**src/rtl/imem_port.sv**
```systemverilog
`default_nettype none
// ============================================================================
// Module      : imem_port
// Description : Instruction-memory responder. Serves 32-bit fetches from a
//               one-entry line buffer. On a miss it stalls the fetch stage and
//               assembles the word from two 16-bit req/ack reads, low half
//               first.
//               Optional ack watchdog enabled by defining IMEM_TIMEOUT_EN.
// Revision    : 1.0 - initial release
// ============================================================================
module imem_port #(
    parameter int         ADDR       = 16,
    parameter int         WORD       = 32,
    parameter logic [7:0] TMO_CYCLES = 8'd64
) (
    input  logic            clk,
    input  logic            rst,          // asynchronous, active low
    input  logic [ADDR-1:0] inst_addr_i,
    output logic [WORD-1:0] inst_o,
    output logic            stall_o,
    output logic            mem_req_o,
    output logic [ADDR:0]   mem_addr_o,
    input  logic            mem_ack_i,
    input  logic [15:0]     mem_data_i,
    output logic            err_o
);

    typedef enum logic [1:0] {
        S_IDLE  = 2'd0,
        S_RD_LO = 2'd1,
        S_RD_HI = 2'd2
    } state_t;

    state_t          r_state;
    logic            r_buf_valid;
    logic [ADDR-1:0] r_buf_tag;
    logic [WORD-1:0] r_buf_data;
    logic [ADDR-1:0] r_req_addr;
    logic [15:0]     r_lo;
    logic            r_mem_req;
    logic [ADDR:0]   r_mem_addr;
    logic            w_hit;
    logic            w_tmo;

    // Hit is purely combinational so a buffered word costs no latency.
    assign w_hit      = r_buf_valid && (r_buf_tag == inst_addr_i);
    assign stall_o    = ~w_hit;
    // A miss hands the fetch stage an all-zero NOP bubble.
    assign inst_o     = w_hit ? r_buf_data : '0;
    assign mem_req_o  = r_mem_req;
    assign mem_addr_o = r_mem_addr;

`ifdef IMEM_TIMEOUT_EN
    logic [7:0] r_tmo_cnt;
    logic       r_err;

    // Ack watchdog: counts unacknowledged request cycles, error flag is sticky.
    always_ff @(posedge clk or negedge rst) begin
        if (!rst) begin
            r_tmo_cnt <= '0;
            r_err     <= 1'b0;
        end else begin
            if (r_state == S_IDLE || mem_ack_i) begin
                r_tmo_cnt <= '0;
            end else if (r_mem_req) begin
                r_tmo_cnt <= r_tmo_cnt + 8'd1;
            end
            if (w_tmo) begin
                r_err <= 1'b1;
            end
        end
    end

    // Fires in the last allowed wait cycle so the request lasts TMO_CYCLES.
    assign w_tmo = r_mem_req && !mem_ack_i && (r_tmo_cnt == TMO_CYCLES - 8'd1);
    assign err_o = r_err;
`else
    logic w_unused_tmo;

    assign w_tmo        = 1'b0;
    assign err_o        = 1'b0;
    assign w_unused_tmo = ^TMO_CYCLES;
`endif

    // Fill sequencer: owns the line buffer and the registered memory request.
    always_ff @(posedge clk or negedge rst) begin
        if (!rst) begin
            r_state     <= S_IDLE;
            r_req_addr  <= '0;
            r_lo        <= '0;
            r_buf_valid <= 1'b0;
            r_buf_tag   <= '0;
            r_buf_data  <= '0;
            r_mem_req   <= 1'b0;
            r_mem_addr  <= '0;
        end else begin
            case (r_state)
                S_IDLE: begin
                    // Old word stays valid during the fill so a jump back hits.
                    if (!w_hit) begin
                        r_req_addr <= inst_addr_i;
                        r_mem_req  <= 1'b1;
                        r_mem_addr <= {inst_addr_i, 1'b0};
                        r_state    <= S_RD_LO;
                    end
                end
                S_RD_LO: begin
                    if (mem_ack_i) begin
                        r_lo       <= mem_data_i;
                        // Request stays high; only the halfword select flips.
                        r_mem_addr <= {r_req_addr, 1'b1};
                        r_state    <= S_RD_HI;
                    end else if (w_tmo) begin
                        r_buf_data  <= '0;
                        r_buf_tag   <= r_req_addr;
                        r_buf_valid <= 1'b1;
                        r_mem_req   <= 1'b0;
                        r_state     <= S_IDLE;
                    end
                end
                S_RD_HI: begin
                    if (mem_ack_i) begin
                        r_buf_data  <= {mem_data_i, r_lo};
                        r_buf_tag   <= r_req_addr;
                        r_buf_valid <= 1'b1;
                        r_mem_req   <= 1'b0;
                        r_state     <= S_IDLE;
                    end else if (w_tmo) begin
                        r_buf_data  <= '0;
                        r_buf_tag   <= r_req_addr;
                        r_buf_valid <= 1'b1;
                        r_mem_req   <= 1'b0;
                        r_state     <= S_IDLE;
                    end
                end
                default: begin
                    r_mem_req <= 1'b0;
                    r_state   <= S_IDLE;
                end
            endcase
        end
    end

endmodule
`default_nettype wire

```
**config.mk**
```make
export PLATFORM = asap7
export DESIGN_NAME = imem_port
export DESIGN_NICKNAME = d
export VERILOG_FILES = /design/src/rtl/imem_port.sv
export SDC_FILE = /design/constraint.sdc
export NUM_CORES = 1
export LEC_CHECK = 0
export ABC_CLOCK_PERIOD_IN_PS = 660
export BUFFER_PORTS_ARGS = -buffer_cell BUFx3_ASAP7_75t_R
export CAP_MARGIN = 20
export CORE_MARGIN = 0.75
export CORE_UTILIZATION = 55
export CORNER = TC
export DETAILED_ROUTE_END_ITERATION = 6
export GPL_TIMING_DRIVEN = 0
export PLACE_DENSITY = 0.86
export SLEW_MARGIN = 10
export SYNTH_ARGS = -nofsm -noshare
export SYNTH_HDL_FRONTEND = slang
export SYNTH_SLANG_ARGS = --single-unit
```
**constraint.sdc**
```tcl
# times in ps, capacitances in fF
create_clock -name clk -period 660 [get_ports clk]
set_input_delay 165 -clock clk [delete_from_list [all_inputs] [get_ports clk]]
set_output_delay 165 -clock clk [all_outputs]
set_load 1 [all_outputs]
```
* Yosys cells after proc, flatten, opt, wreduce, memory -nomap -nowiden
Cells that the tools add are included.
Storage, ports and cells: register bits 101, latch bits 0, bits in writable memories 0, memory bits (read-only) 0, bits of input ports 35, output and inout port bits 52, logic and storage cells 39, memories kept 0
Cells by class: $add $sub $neg 0, multipliers 0, div/mod/pow operators 0, order comparisons 0, equal/unequal tests 6, shift-type cells 0, mux-type cells 14, bitwise operators 2, reduce and logical (&&, ||, !) cells 9
Operators by type and width (number):
- $mux W32 | 2
- $mux W17 | 2
- $pmux W17 S2 | 1
- $eq A16 B16 Y1 | 1
- $mux W16 | 1
- $reduce_and A3 Y1 | 3
- $mux W2 | 3
- $ne A2 B2 Y1 const B | 3
- $pmux W2 S3 | 1
- $reduce_and A2 Y1 | 3
- $mux W1 | 3
- $pmux W1 S3 | 1
- $eq A2 B1 Y1 const B | 1
- $eq A2 B2 Y1 const B | 1
- $logic_not A2 Y1 | 1
- $not A1 Y1 | 2
- $reduce_bool A2 Y1 | 1
- $logic_and A1 B1 Y1 | 1

* Longest topological paths before layout
Gate-level depths: netlist (run 1).
depth after elaboration 4, mapped depth 7, mapped depth without buffers 5

* Worst setup path before layout (run 1)
Ideal clock, no wire load.
kind in2out, start point input port inst_addr_i[14], end point output port inst_o[10], arrival time 374.7 ps, data required time 495.0 ps, slack 120.3 ps, stages on the path 7, path buffers 2, cell sequence XNOR2x2 -> OR4x1 -> OR4x1 -> OR3x1 -> BUFx2 -> BUFx3 -> NOR2x1
Between the ends: word-level cells in the longest chain between the ends 3
Ends and longest elaborated chain:
- from (decl) | RTL line 18 | input logic [ADDR-1:0] inst_addr_i,
- $eq A16 B16 Y1 | RTL line 46 | assign w_hit = r_buf_valid && (r_buf_tag == inst_addr_i);
- $logic_and A1 B1 Y1 | RTL line 46
- $mux W32 | RTL line 49 | assign inst_o = w_hit ? r_buf_data : '0;
- to (decl) | RTL line 19 | output logic [WORD-1:0] inst_o,
No other way between the ends.

* Final worst setup path (run 1)
start point input port inst_addr_i[8], end point output port inst_o[24]
The elaborated chain is that of the path after synthesis.

==> run summary, run 1 <==
Status - finished clean
H-Tree Depth - 3
PnR Total Power - 0.865 mW
Fillers - 652
CTS tree - done
Die area - 171 µm²
Routed wire length - 1460 µm
Detail Placement HPWL - 1100 µm
P_leak - 64.0 nW
Synthesized area - 73.7 µm²
Largest net degree at the start of global routing - 39
Detailed Route Iter0 Violations - 153
Worst endpoint required time - 495 ps
Post-synthesis cell count - 468
Final Hold Viols - 0
Setup TNS - 0 ps
Post-DRT Antenna Nets - 0
Async S/R FF share, synth - 100%
Core area - 131 µm²
Io pins - 87
Average wire per standard cell - 1.94 µm
Maxcap violations - 0
Area of the multi-input gates - 31.4 µm²
Power Density - 9550 nW/µm²
Final Max Tran Viols - 0
# nets final - 701
Worst hold path type - flip-flop to flip-flop
Die Y-Extent - 13.1 µm
Total track usage - 10.9%
Cts bufs inserted - 9
Critical path endpoint category - output pin
Post-CTS Hold Buffers - 0
Fmax achieved - 1.66 GHz
Vias in the first global route - 4731
Root Buffer - BUFx4
Worst EP arrival - 437 ps
Dpl cells - 739
Area growth, synth to finish - 22.8%
Bufs on Longest Clock Path - 2
Post-synth top flop - DFFASRHQNx1
Flops & latches, synth - 101
Clk_skew - 4.88 ps
GPL Wtd Cong - 0.560
Setup crit start kind - primary input
Cell Area, Placed - 88.6 µm²
CP Launch Point - inst_addr_i[8]
R2R setup slack - 314 ps
Finished Layout Cells - 755
FF-to-FF path depth - 7
FF-to-FF Start - r_buf_tag[5]$_DFFE_PN0P_
VDD IR max - 2.89 mV
Final Cell Area - 90.5 µm²
First-pass GRT wire length - 2300 µm
Fin crit period - 602 ps
Worst-skew pair later-pin latency - 66 ps
Site row count - 42
CP Max Fanout - 10
Crit Path Class - primary input to output pin
DRC - 0
GRT overflow - 0
Register area - 38.3 µm²
Vias after detailed routing - 5112
Vias/cell - 6.77
Ant diodes - 0
CP Capture Point - inst_o[24]
Initial Util - 56.2%
Number of library cell types mapped by synthesis - 30
Relative slew margins - 69.2%
FF-to-FF End - r_req_addr[7]$_DFFE_PN0P_
Clock sink count - 101
Period utilization - 91.2%
Syn. warnings - 1
Unrepaired setup endpoints after global routing - false
Die X - 13.1 µm
Syn Area/Cell - 0.157 µm²
Sequential fraction of the synthesis area - 52.0%
Clk slew on worst S/H paths - 28 ps
Setup bufs post-CTS - 0
Buffers on Ports - 85
Router iterations before antenna repair - 5
Share of cells above drive strength 1 - 30.4%
# resized after CTS - 0
Least-Margin Pin Slew - 98.7 ps
Setup violators final - 0
==> sequential cells by signal, indices dropped and copies added (netlist names) <==
register	flops
r_buf_data	32
mem_addr_o	17
r_buf_tag	16
r_lo	16
r_req_addr	16
r_state	2
mem_req_o	1
r_buf_valid	1
==> final cells by class <==
type / instances / area share [%]
Tie cell: 102 / 4.93
Buffer: 35 / 3.32
Inverter: 21 / 1.01
Clock buffer: 12 / 1.51
Clock inverter: 4 / 0.612
Timing Repair Buffer: 87 / 8.92
Tap cell: 84 / 2.71
Multi-Input combinational cell: 309 / 34.7
Sequential cell: 101 / 42.3
==> cell usage after synthesis (2+ instances only) <==
cell / instances / area share, %
OA21x2: 2 / 0.28
AOI22x1: 16 / 3.2
OA211x2: 16 / 2.5
BUFx2: 26 / 2.6
AO21x1: 36 / 4.3
INVx1: 21 / 1.2
DFFASRHQNx1: 101 / 52
XNOR2x2: 6 / 1.3
OR3x1: 4 / 0.47
OR4x1: 6 / 0.83
NAND2x1: 34 / 4.0
AND2x2: 37 / 4.4
NOR2x1: 87 / 10
AND3x1: 3 / 0.36
OR5x1: 2 / 0.32
BUFx3: 5 / 0.59
OAI22x1: 17 / 3.4
XNOR2x1: 2 / 0.47
BUFx6f: 2 / 0.40
OAI21x1: 2 / 0.32
AOI21x1: 32 / 5.1
OR2x2: 3 / 0.36
==> metrics by stage <==
step                      utilization (%)  setup WS [ps]  hold slack, ps
after floorplan                         -            120            56.7
after global placement               67.1           61.9            59.4
after detailed placement             67.6           59.9            60.0
after CTS                            69.1           59.9            58.6
after global routing                 69.1           51.3            59.5
final                                69.1           58.2            58.1
==> power by group <==
group | total (mW) | internal, mW | switching [mW]
Clock | 0.101 | 0.0407 | 0.0606
Combinational | 0.378 | 0.180 | 0.198
Sequential | 0.385 | 0.313 | 0.0719
==> layer usage <==
metal  GRT usage, %  part of all wire (%)  wire length (µm)  vias up
M7                0                     0                 0        -
M6                0                     0                 0        0
M5             3.46                   3.8                55        0
M4             2.08                    12               174       59
M3             23.2                    51               751      442
M2             24.4                    33               481     2769
M1                -                     -                 -     1842
==> worst max-delay path, cell delays in order <==
cell and delay, ps:
BUFx3 19, XNOR2x2 37, OR4x1 38, OR4x1 38, OR3x1 32, BUFx2 31, BUFx3 36, NOR2x1 17
BUFx3 20
==> worst min-delay path by stage <==
stage,from,to,slack [ps],cells past startpoint
floorplan,r_buf_valid$_DFFE_PN0P_,r_buf_valid$_DFFE_PN0P_,57,1
global placement,r_req_addr[13]$_DFFE_PN0P_,r_req_addr[13]$_DFFE_PN0P_,59,1
detailed placement,r_req_addr[9]$_DFFE_PN0P_,r_req_addr[9]$_DFFE_PN0P_,60,1
CTS,r_buf_data[10]$_DFFE_PN0P_,r_buf_data[10]$_DFFE_PN0P_,59,1
global route,r_buf_data[13]$_DFFE_PN0P_,r_buf_data[13]$_DFFE_PN0P_,59,1
finish,r_buf_data[14]$_DFFE_PN0P_,r_buf_data[14]$_DFFE_PN0P_,58,1
==> cells in the final DEF (no fill, tap or decap), drive strengths merged <==
| cell type | instances |
|---|---|
| OA21 | 2 |
| TIELO | 1 |
| NOR2 | 88 |
| OR3 | 4 |
| OR5 | 2 |
| AOI22 | 16 |
| OA211 | 16 |
| OR2 | 3 |
| AO21 | 36 |
| CKINVDC | 1 |
| OAI21 | 2 |
| AO221 | 1 |
| NAND2 | 34 |
| AND2 | 37 |
| BUF | 134 |
| AO22 | 1 |
| XNOR2 | 8 |
| AOI21 | 32 |
| OR4 | 7 |
| OAI22 | 17 |
| AND3 | 3 |
| DFFASRHQN | 101 |
| TIEHI | 101 |
| INV | 24 |
==> logic make-up after synthesis <==
group / share of synthesized area (%)
AND/OR/NAND/NOR: 21.4
buffers and inverters: 5.32
flip-flops: 52.0
XOR/XNOR: 1.78
other: 0.119
AO/OA/AOI/OAI: 19.4
(Power assumes the default switching activity.)
==> inputs of run 2 (changes only) <==
--- a/config.mk
+++ b/config.mk
@@ -9,4 +9,5 @@
 export BUFFER_PORTS_ARGS = -buffer_cell BUFx3_ASAP7_75t_R
 export CAP_MARGIN = 20
+export CORE_ASPECT_RATIO = 1.75
 export CORE_MARGIN = 0.75
 export CORE_UTILIZATION = 55
==> constraint.sdc (replaced) <==
# times in ps, capacitances in fF
create_clock -name clk -period 660 [get_ports clk]
set_input_delay 33 -clock clk [delete_from_list [all_inputs] [get_ports clk]]
set_output_delay 33 -clock clk [all_outputs]
set_load 1 [all_outputs]
==> run 2 against run 1 <==
Clock power about the same; worst setup slack better by 170 ps; first-iteration DRC count is 17% lower; global-route usage increased by 0.60 points; register-to-register slack worse by 4 ps; largest power group is now combinational cells; critical path depth decreased by 1; total power up 1.0%; design area grew 5.5%; count of clock-buffer cells in the layout is 1 lower; critical path type is now flip-flop to output pin.
==> run summary, run 2 (synthesis gave the netlist of run 1 again) <==
Root Buffer - BUFx4
First-pass GRT wire length - 2470 µm (+7.3%)
Crit path largest cell delay - 77 ps (+39 ps)
Detail Placement HPWL - 1160 µm (+6.3%)
Cts bufs inserted - 9 (unchanged)
# nets final - 757 (+8.0%)
Least-Margin Pin Slew - 136 ps (+36.9 ps)
Worst hold path type - primary input to async pin
Hold WS - 4.02 ps (-54.0 ps)
Core area - 131 µm² (+0.31%)
Biggest register - r_buf_data
Dpl cells - 767 (+3.8%)
Maxcap violations - 0 (unchanged)
H-Tree Depth - 3 (unchanged)
Worst EP arrival - 403 ps (-34 ps)
PnR Total Power - 0.874 mW (+1.0%)
Crit path cell chain - XNOR2x2, OR4x1, OR4x1, OR3x1, BUFx2, BUFx3, NOR2x1, BUFx3
Vias in the first global route - 5145 (+8.8%)
Site row count - 56 (+33%)
Fin crit period - 436 ps (-166 ps)
Status - finished clean
Ant diodes - 0 (unchanged)
Clk_skew - 5.10 ps (+0.217 ps)
Share of cells above drive strength 1 - 35.8% (+5.4 points)
P_leak - 68.0 nW (+6.3%)
GRT overflow - 0 (unchanged)
VDD IR max - 2.99 mV (+3.6%)
Die area - 172 µm² (+0.80%)
Setup ws final - 224 ps (+166 ps)
Total track usage - 11.5% (+0.60 points)
Bufs on Longest Clock Path - 2 (unchanged)
CTS tree - done
Largest net degree at the start of global routing - 44 (+13%)
Router iterations before antenna repair - 3 (-2)
CP max-delay cell - DFFASRHQNx1
Finished Layout Cells - 839 (+11%)
Fmax achieved - 2.29 GHz (+38%)
GPL Wtd Cong - 0.562 (+0.48%)
Area growth, synth to finish - 29.6%
CP Max Fanout - 10 (unchanged)
Vias/cell - 6.29 (-7.1%)
Pre-CTS setup slack - 305 ps (+245 ps)
Cell Area, Placed - 89.5 µm² (+1.1%)
Final Util - 72.7% (+3.6 points)
Final Max Tran Viols - 0 (unchanged)
Final Hold Viols - 0 (unchanged)
Buffers on Ports - 85 (unchanged)
Critical path endpoint category - output pin
Setup bufs post-CTS - 0 (unchanged)
Power Density - 9150 nW/µm² (-4.3%)
Initial Util - 56.1% (-0.17 points)
Vias after detailed routing - 5278 (+3.2%)
DRC - 0 (unchanged)
Setup TNS - 0 ps (unchanged)
Worst endpoint required time - 627 ps (+132 ps)
Setup crit start kind - flip-flop
Routed wire length - 1550 µm (+6.2%)
Crit Path Class - flip-flop to output pin
Relative slew margins - 57.6% (-12 points)
Setup violators final - 0 (unchanged)
Io pins - 87 (unchanged)
Max reg flops - 32 (unchanged)
Unrepaired setup endpoints after global routing - false
Commonest cells after routing, fill and taps aside - DFFASRHQNx1, TIEHIx1, BUFx3, NOR2x1, BUFx2
Period utilization - 66.0% (-25 points)
Post-DRT Antenna Nets - 0 (unchanged)
Average wire per standard cell - 1.85 µm (-4.5%)
Die Y-Extent - 16.8 µm (+29%)
Clk slew on worst S/H paths - 31 ps (+3 ps)
Final Cell Area - 95.5 µm² (+5.5%)
Clock sink count - 101 (unchanged)
Detailed Route Iter0 Violations - 127 (-17%)
Die X - 10.2 µm (-22%)
Worst-skew pair later-pin latency - 67 ps (about the same)
[run 2: metal layers]
| layer | track usage [%] | wire length (µm) |
|---|---|---|
| M2 | 22.8 | 459 |
| M6 | 0 | 0 |
| M7 | 0 | 0 |
| M5 | 3.09 | 51 |
| M4 | 2.23 | 136 |
| M3 | 27.2 | 904 |
[run 2: critical path, delay by kind of cell, from the launching register on]
kind	cells	cell delay [ps]
XOR/XNOR	1	43
buffers and inverters	3	87
flip-flops	1	77
AND/OR/NAND/NOR	4	125
[run 2: layout make-up]
| cell class | instances | area, µm² |
|---|---|---|
| tap | 112 | 3.27 |
| timing repair buffer | 143 | 12.3 |
| buffer | 35 | 3.00 |
| clock buffer | 11 | 1.20 |
| multi-input combinational | 309 | 31.4 |
| fill | 635 | 35.9 |
| clock inverter | 5 | 0.714 |
| inverter | 21 | 0.919 |
| sequential | 101 | 38.3 |
| tie | 102 | 4.46 |
[run 2: where the power goes]
| part | internal, mW | switching (mW) | total (mW) |
|---|---|---|---|
| sequential | 0.313 | 0.0718 | 0.385 |
| combinational | 0.184 | 0.203 | 0.388 |
| clock | 0.0373 | 0.0637 | 0.101 |
| total | 0.535 | 0.339 | 0.874 |
[run 2: timing repair]
action                                 CTS  global route
setup endpoints to repair                0             0
endpoints found under the hold margin   79             9
resized for setup                        0             0
hold buffers                            49             7
[run 2: worst paths after layout]
path                                       startpoint                    endpoint  slack [ps]  cells past startpoint
min in group clk                      inst_addr_i[11]  r_req_addr[11]$_DFFE_PN0P_           4                      4
min reg2reg                r_buf_data[11]$_DFFE_PN0P_  r_buf_data[11]$_DFFE_PN0P_          58                      1
min                                               rst   r_buf_data[5]$_DFFE_PN0P_           4                      4
max in group asynchronous                         rst   mem_addr_o[9]$_DFFE_PN0P_         582                      5
max reg2reg                  r_buf_tag[5]$_DFFE_PN0P_   mem_addr_o[7]$_DFFE_PN0P_         309                      7
max                          r_buf_tag[8]$_DFFE_PN0P_                  inst_o[14]         224                      8
==> inputs of run 3 (changes only) <==
ABC_CLOCK_PERIOD_IN_PS = 380   (was 660)
CORE_UTILIZATION = 52   (was 55)
PLACE_DENSITY = 0.85   (was 0.86)
clock period = 380 ps   (was 660 ps; I/O delays follow)
==> run 3 against run 2 <==
The run now ends with negative setup slack unresolved; critical path depth did not move; die area rose by 5.1%; worst hold slack got worse by 1.3 ps; largest cell class unchanged.
==> run summary, run 3 (synthesis gave the netlist of run 1 again) <==
P_leak - 75.0 nW (+10%)
Crit Path Class - flip-flop to output pin
Vias after detailed routing - 5552 (+5.2%)
Post-DRT Antenna Nets - 0 (unchanged)
Detailed Route Iter0 Violations - 116 (-8.7%)
Register share of total power - 43.3% (-0.8 points)
Detail Placement HPWL - 1200 µm (+3.3%)
Fmax achieved - 2.58 GHz
Clock power share - 11.2% (-0.4 points)
Pint - 0.948 mW (+77%)
Vias in the first global route - 5389 (+4.7%)
Critical path endpoint category - output pin
Ant diodes - 0 (unchanged)
Core area - 140 µm² (+6.8%)
Failing checks - negative setup slack
Pre-CTS setup slack - 36.3 ps (-268 ps)
Buffers on Ports - 85 (unchanged)
Register area - 38.3 µm² (unchanged)
FF-to-FF path depth - 7 (unchanged)
CP Launch Point - r_buf_tag[2]$_DFFE_PN0P_
Total track usage - 11.4% (-0.085 points)
Switching share of power - 38.8% (about the same)
Worst EP arrival - 369 ps (-34 ps)
Io pins - 87 (unchanged)
Max reg flops - 32 (unchanged)
DRC - 0 (unchanged)
CP max-delay cell - DFFASRHQNx1
Worst endpoint required time - 361 ps (-266 ps)
Commonest cells after routing, fill and taps aside - BUFx2, BUFx3, DFFASRHQNx1, TIEHIx1, NOR2x1
Average wire per standard cell - 1.92 µm (+3.5%)
Setup violators final - 32 (+32)
Worst-skew pair later-pin latency - 67 ps (about the same)
Setup crit start kind - flip-flop
Psw - 0.600 mW (+77%)
Least-Margin Pin Slew - 149 ps (+13.8 ps)
Share of cells above drive strength 1 - 39.9% (+4.1 points)
CP Capture Point - inst_o[27]
CP Max Fanout - 5 (-5)
Cts bufs inserted - 9 (unchanged)
Final Hold Viols - 0 (unchanged)
Final Cell Area - 99.3 µm² (+4.0%)
Cell Area, Placed - 89.5 µm² (unchanged)
Largest net degree at the start of global routing - 40 (-9.1%)
Die X - 10.5 µm (+2.4%)
Status - complete, but fails checks
Die area - 181 µm² (+5.1%)
Relative slew margins - 53.3% (-4.3 points)
Vias/cell - 6.32 (+0.52%)
VDD IR max - 5.50 mV (+84%)
Crit path cell chain - XNOR2x2, OR5x1, OR2x2, OR3x1, BUFx6f, BUFx12f, NOR2x2, BUFx3
Root Buffer - BUFx4
Routed wire length - 1680 µm (+8.3%)
Crit path largest cell delay - 70 ps (-7 ps)
# nets final - 792 (+4.6%)
Area growth, synth to finish - 34.8%
Combinational cell fraction of total power - 45.6% (+1.2 points)
Unrepaired setup endpoints after global routing - true
GRT overflow - 0 (unchanged)
Period utilization - 102%
Area of the multi-input gates - 31.9 µm² (+1.7%)
Clk_skew - 5.71 ps (+0.609 ps)
Clock sink count - 101 (unchanged)
PnR Total Power - 1.55 mW (+77%)
Router iterations before antenna repair - 3 (unchanged)
FF-to-FF End - mem_addr_o[7]$_DFFE_PN0P_
GPL Wtd Cong - 0.550 (-2.2%)
Worst hold path type - primary input to flip-flop
Die Y-Extent - 17.2 µm (+2.6%)
Maxcap violations - 0 (unchanged)
Site row count - 58 (+3.6%)
Final Max Tran Viols - 0 (unchanged)
R2R setup slack - 33 ps (-276 ps)
Fin crit period - 388 ps
FF-to-FF Start - r_buf_tag[5]$_DFFE_PN0P_
H-Tree Depth - 3 (unchanged)
Initial Util - 52.5% (-3.6 points)
Biggest register - r_buf_data
First-pass GRT wire length - 2620 µm (+6.2%)
Hold Crit Start - mem_data_i[7]
Fillers - 676 (+6.5%)
Clk slew on worst S/H paths - 31 ps (about the same)
CTS tree - done
Bufs on Longest Clock Path - 2 (unchanged)
Power Density - 15600 nW/µm² (+70%)
Setup ws final - -7.69 ps (-232 ps)
-- run 3: cell types whose count changed in the layout (fill, tap and decap cells not counted), sizes merged --
| cell | delta |
|---|---|
| CKINVDC | -1 |
| BUF | +36 |
-- run 3: how the worst min path moves through the flow --
| stage | end | slack (ps) | cells past startpoint |
|---|---|---|---|
| 4_1_cts | r_buf_data[25]$_DFFE_PN0P_ | 2 | 4 |
| 3_5_place_dp | r_state[0]$_DFFE_PN0P_ | 36 | 2 |
| 3_3_place_gp | r_state[0]$_DFFE_PN0P_ | 35 | 2 |
| 5_1_grt | r_buf_data[20]$_DFFE_PN0P_ | -0.7 | 4 |
| 2_1_floorplan | mem_addr_o[0]$_DFFE_PN0P_ | -2 | 0 |
| 6_report | r_buf_data[23]$_DFFE_PN0P_ | 3 | 4 |
-- run 3: power by group through the flow --
stage	logic [mW]	registers, mW	clock network [mW]
after floorplan	0.528	0.663	0
after global placement	0.644	0.675	0
after detailed placement	0.658	0.680	0
after global routing	0.736	0.681	0.182
final	0.706	0.670	0.173
after CTS	0.693	0.665	0.171
-- run 3: what timing repair did --
item,CTS,global route
hold buffers,71,3
hold endpoints to repair,90,4
setup buffers,7,6
pin swaps,2,8
endpoints found under the setup margin,32,30
gates resized for setup,15,15
cloned,2,2
-- run 3: cell type report --
class / count / share of cell area, %
clock inverters: 4 / 0.382
plain buffers: 35 / 3.62
multi-input cells: 309 / 32.1
clock buffers: 12 / 1.28
well taps: 116 / 3.40
inverters: 21 / 0.925
tie cells: 102 / 4.49
repair buffers: 178 / 15.2
flip-flops and latches: 101 / 38.5
-- run 3: worst max-delay path: cells and delay by family, from the launching register on --
kind	cells	cell delay, ps
XOR/XNOR	1	39
buffers and inverters	3	67
flip-flops	1	70
AND/OR/NAND/NOR	4	118
-- run 3: per-layer routing --
metal	global-route usage [%]	part of all wire (%)	wire, µm
M6	0	0	0
M4	2.35	7.6	128
M5	3.87	4.2	71
M7	0	0	0
M2	21.0	29	480
M3	27.5	60	1000
-- run 3: metrics by stage --
| stage | setup TNS, ps | instances | hold WS, ps | utilization (%) |
|---|---|---|---|---|
| floorplan | 0 | 568 | -2.16 | - |
| global placement | 0 | 769 | 35.1 | 63.3 |
| detailed placement | 0 | 771 | 35.6 | 63.8 |
| CTS | -116 | 867 | 1.94 | 69.5 |
| global route | -431 | 878 | -0.652 | 70.8 |
| finish | -155 | 878 | 2.73 | 70.8 |
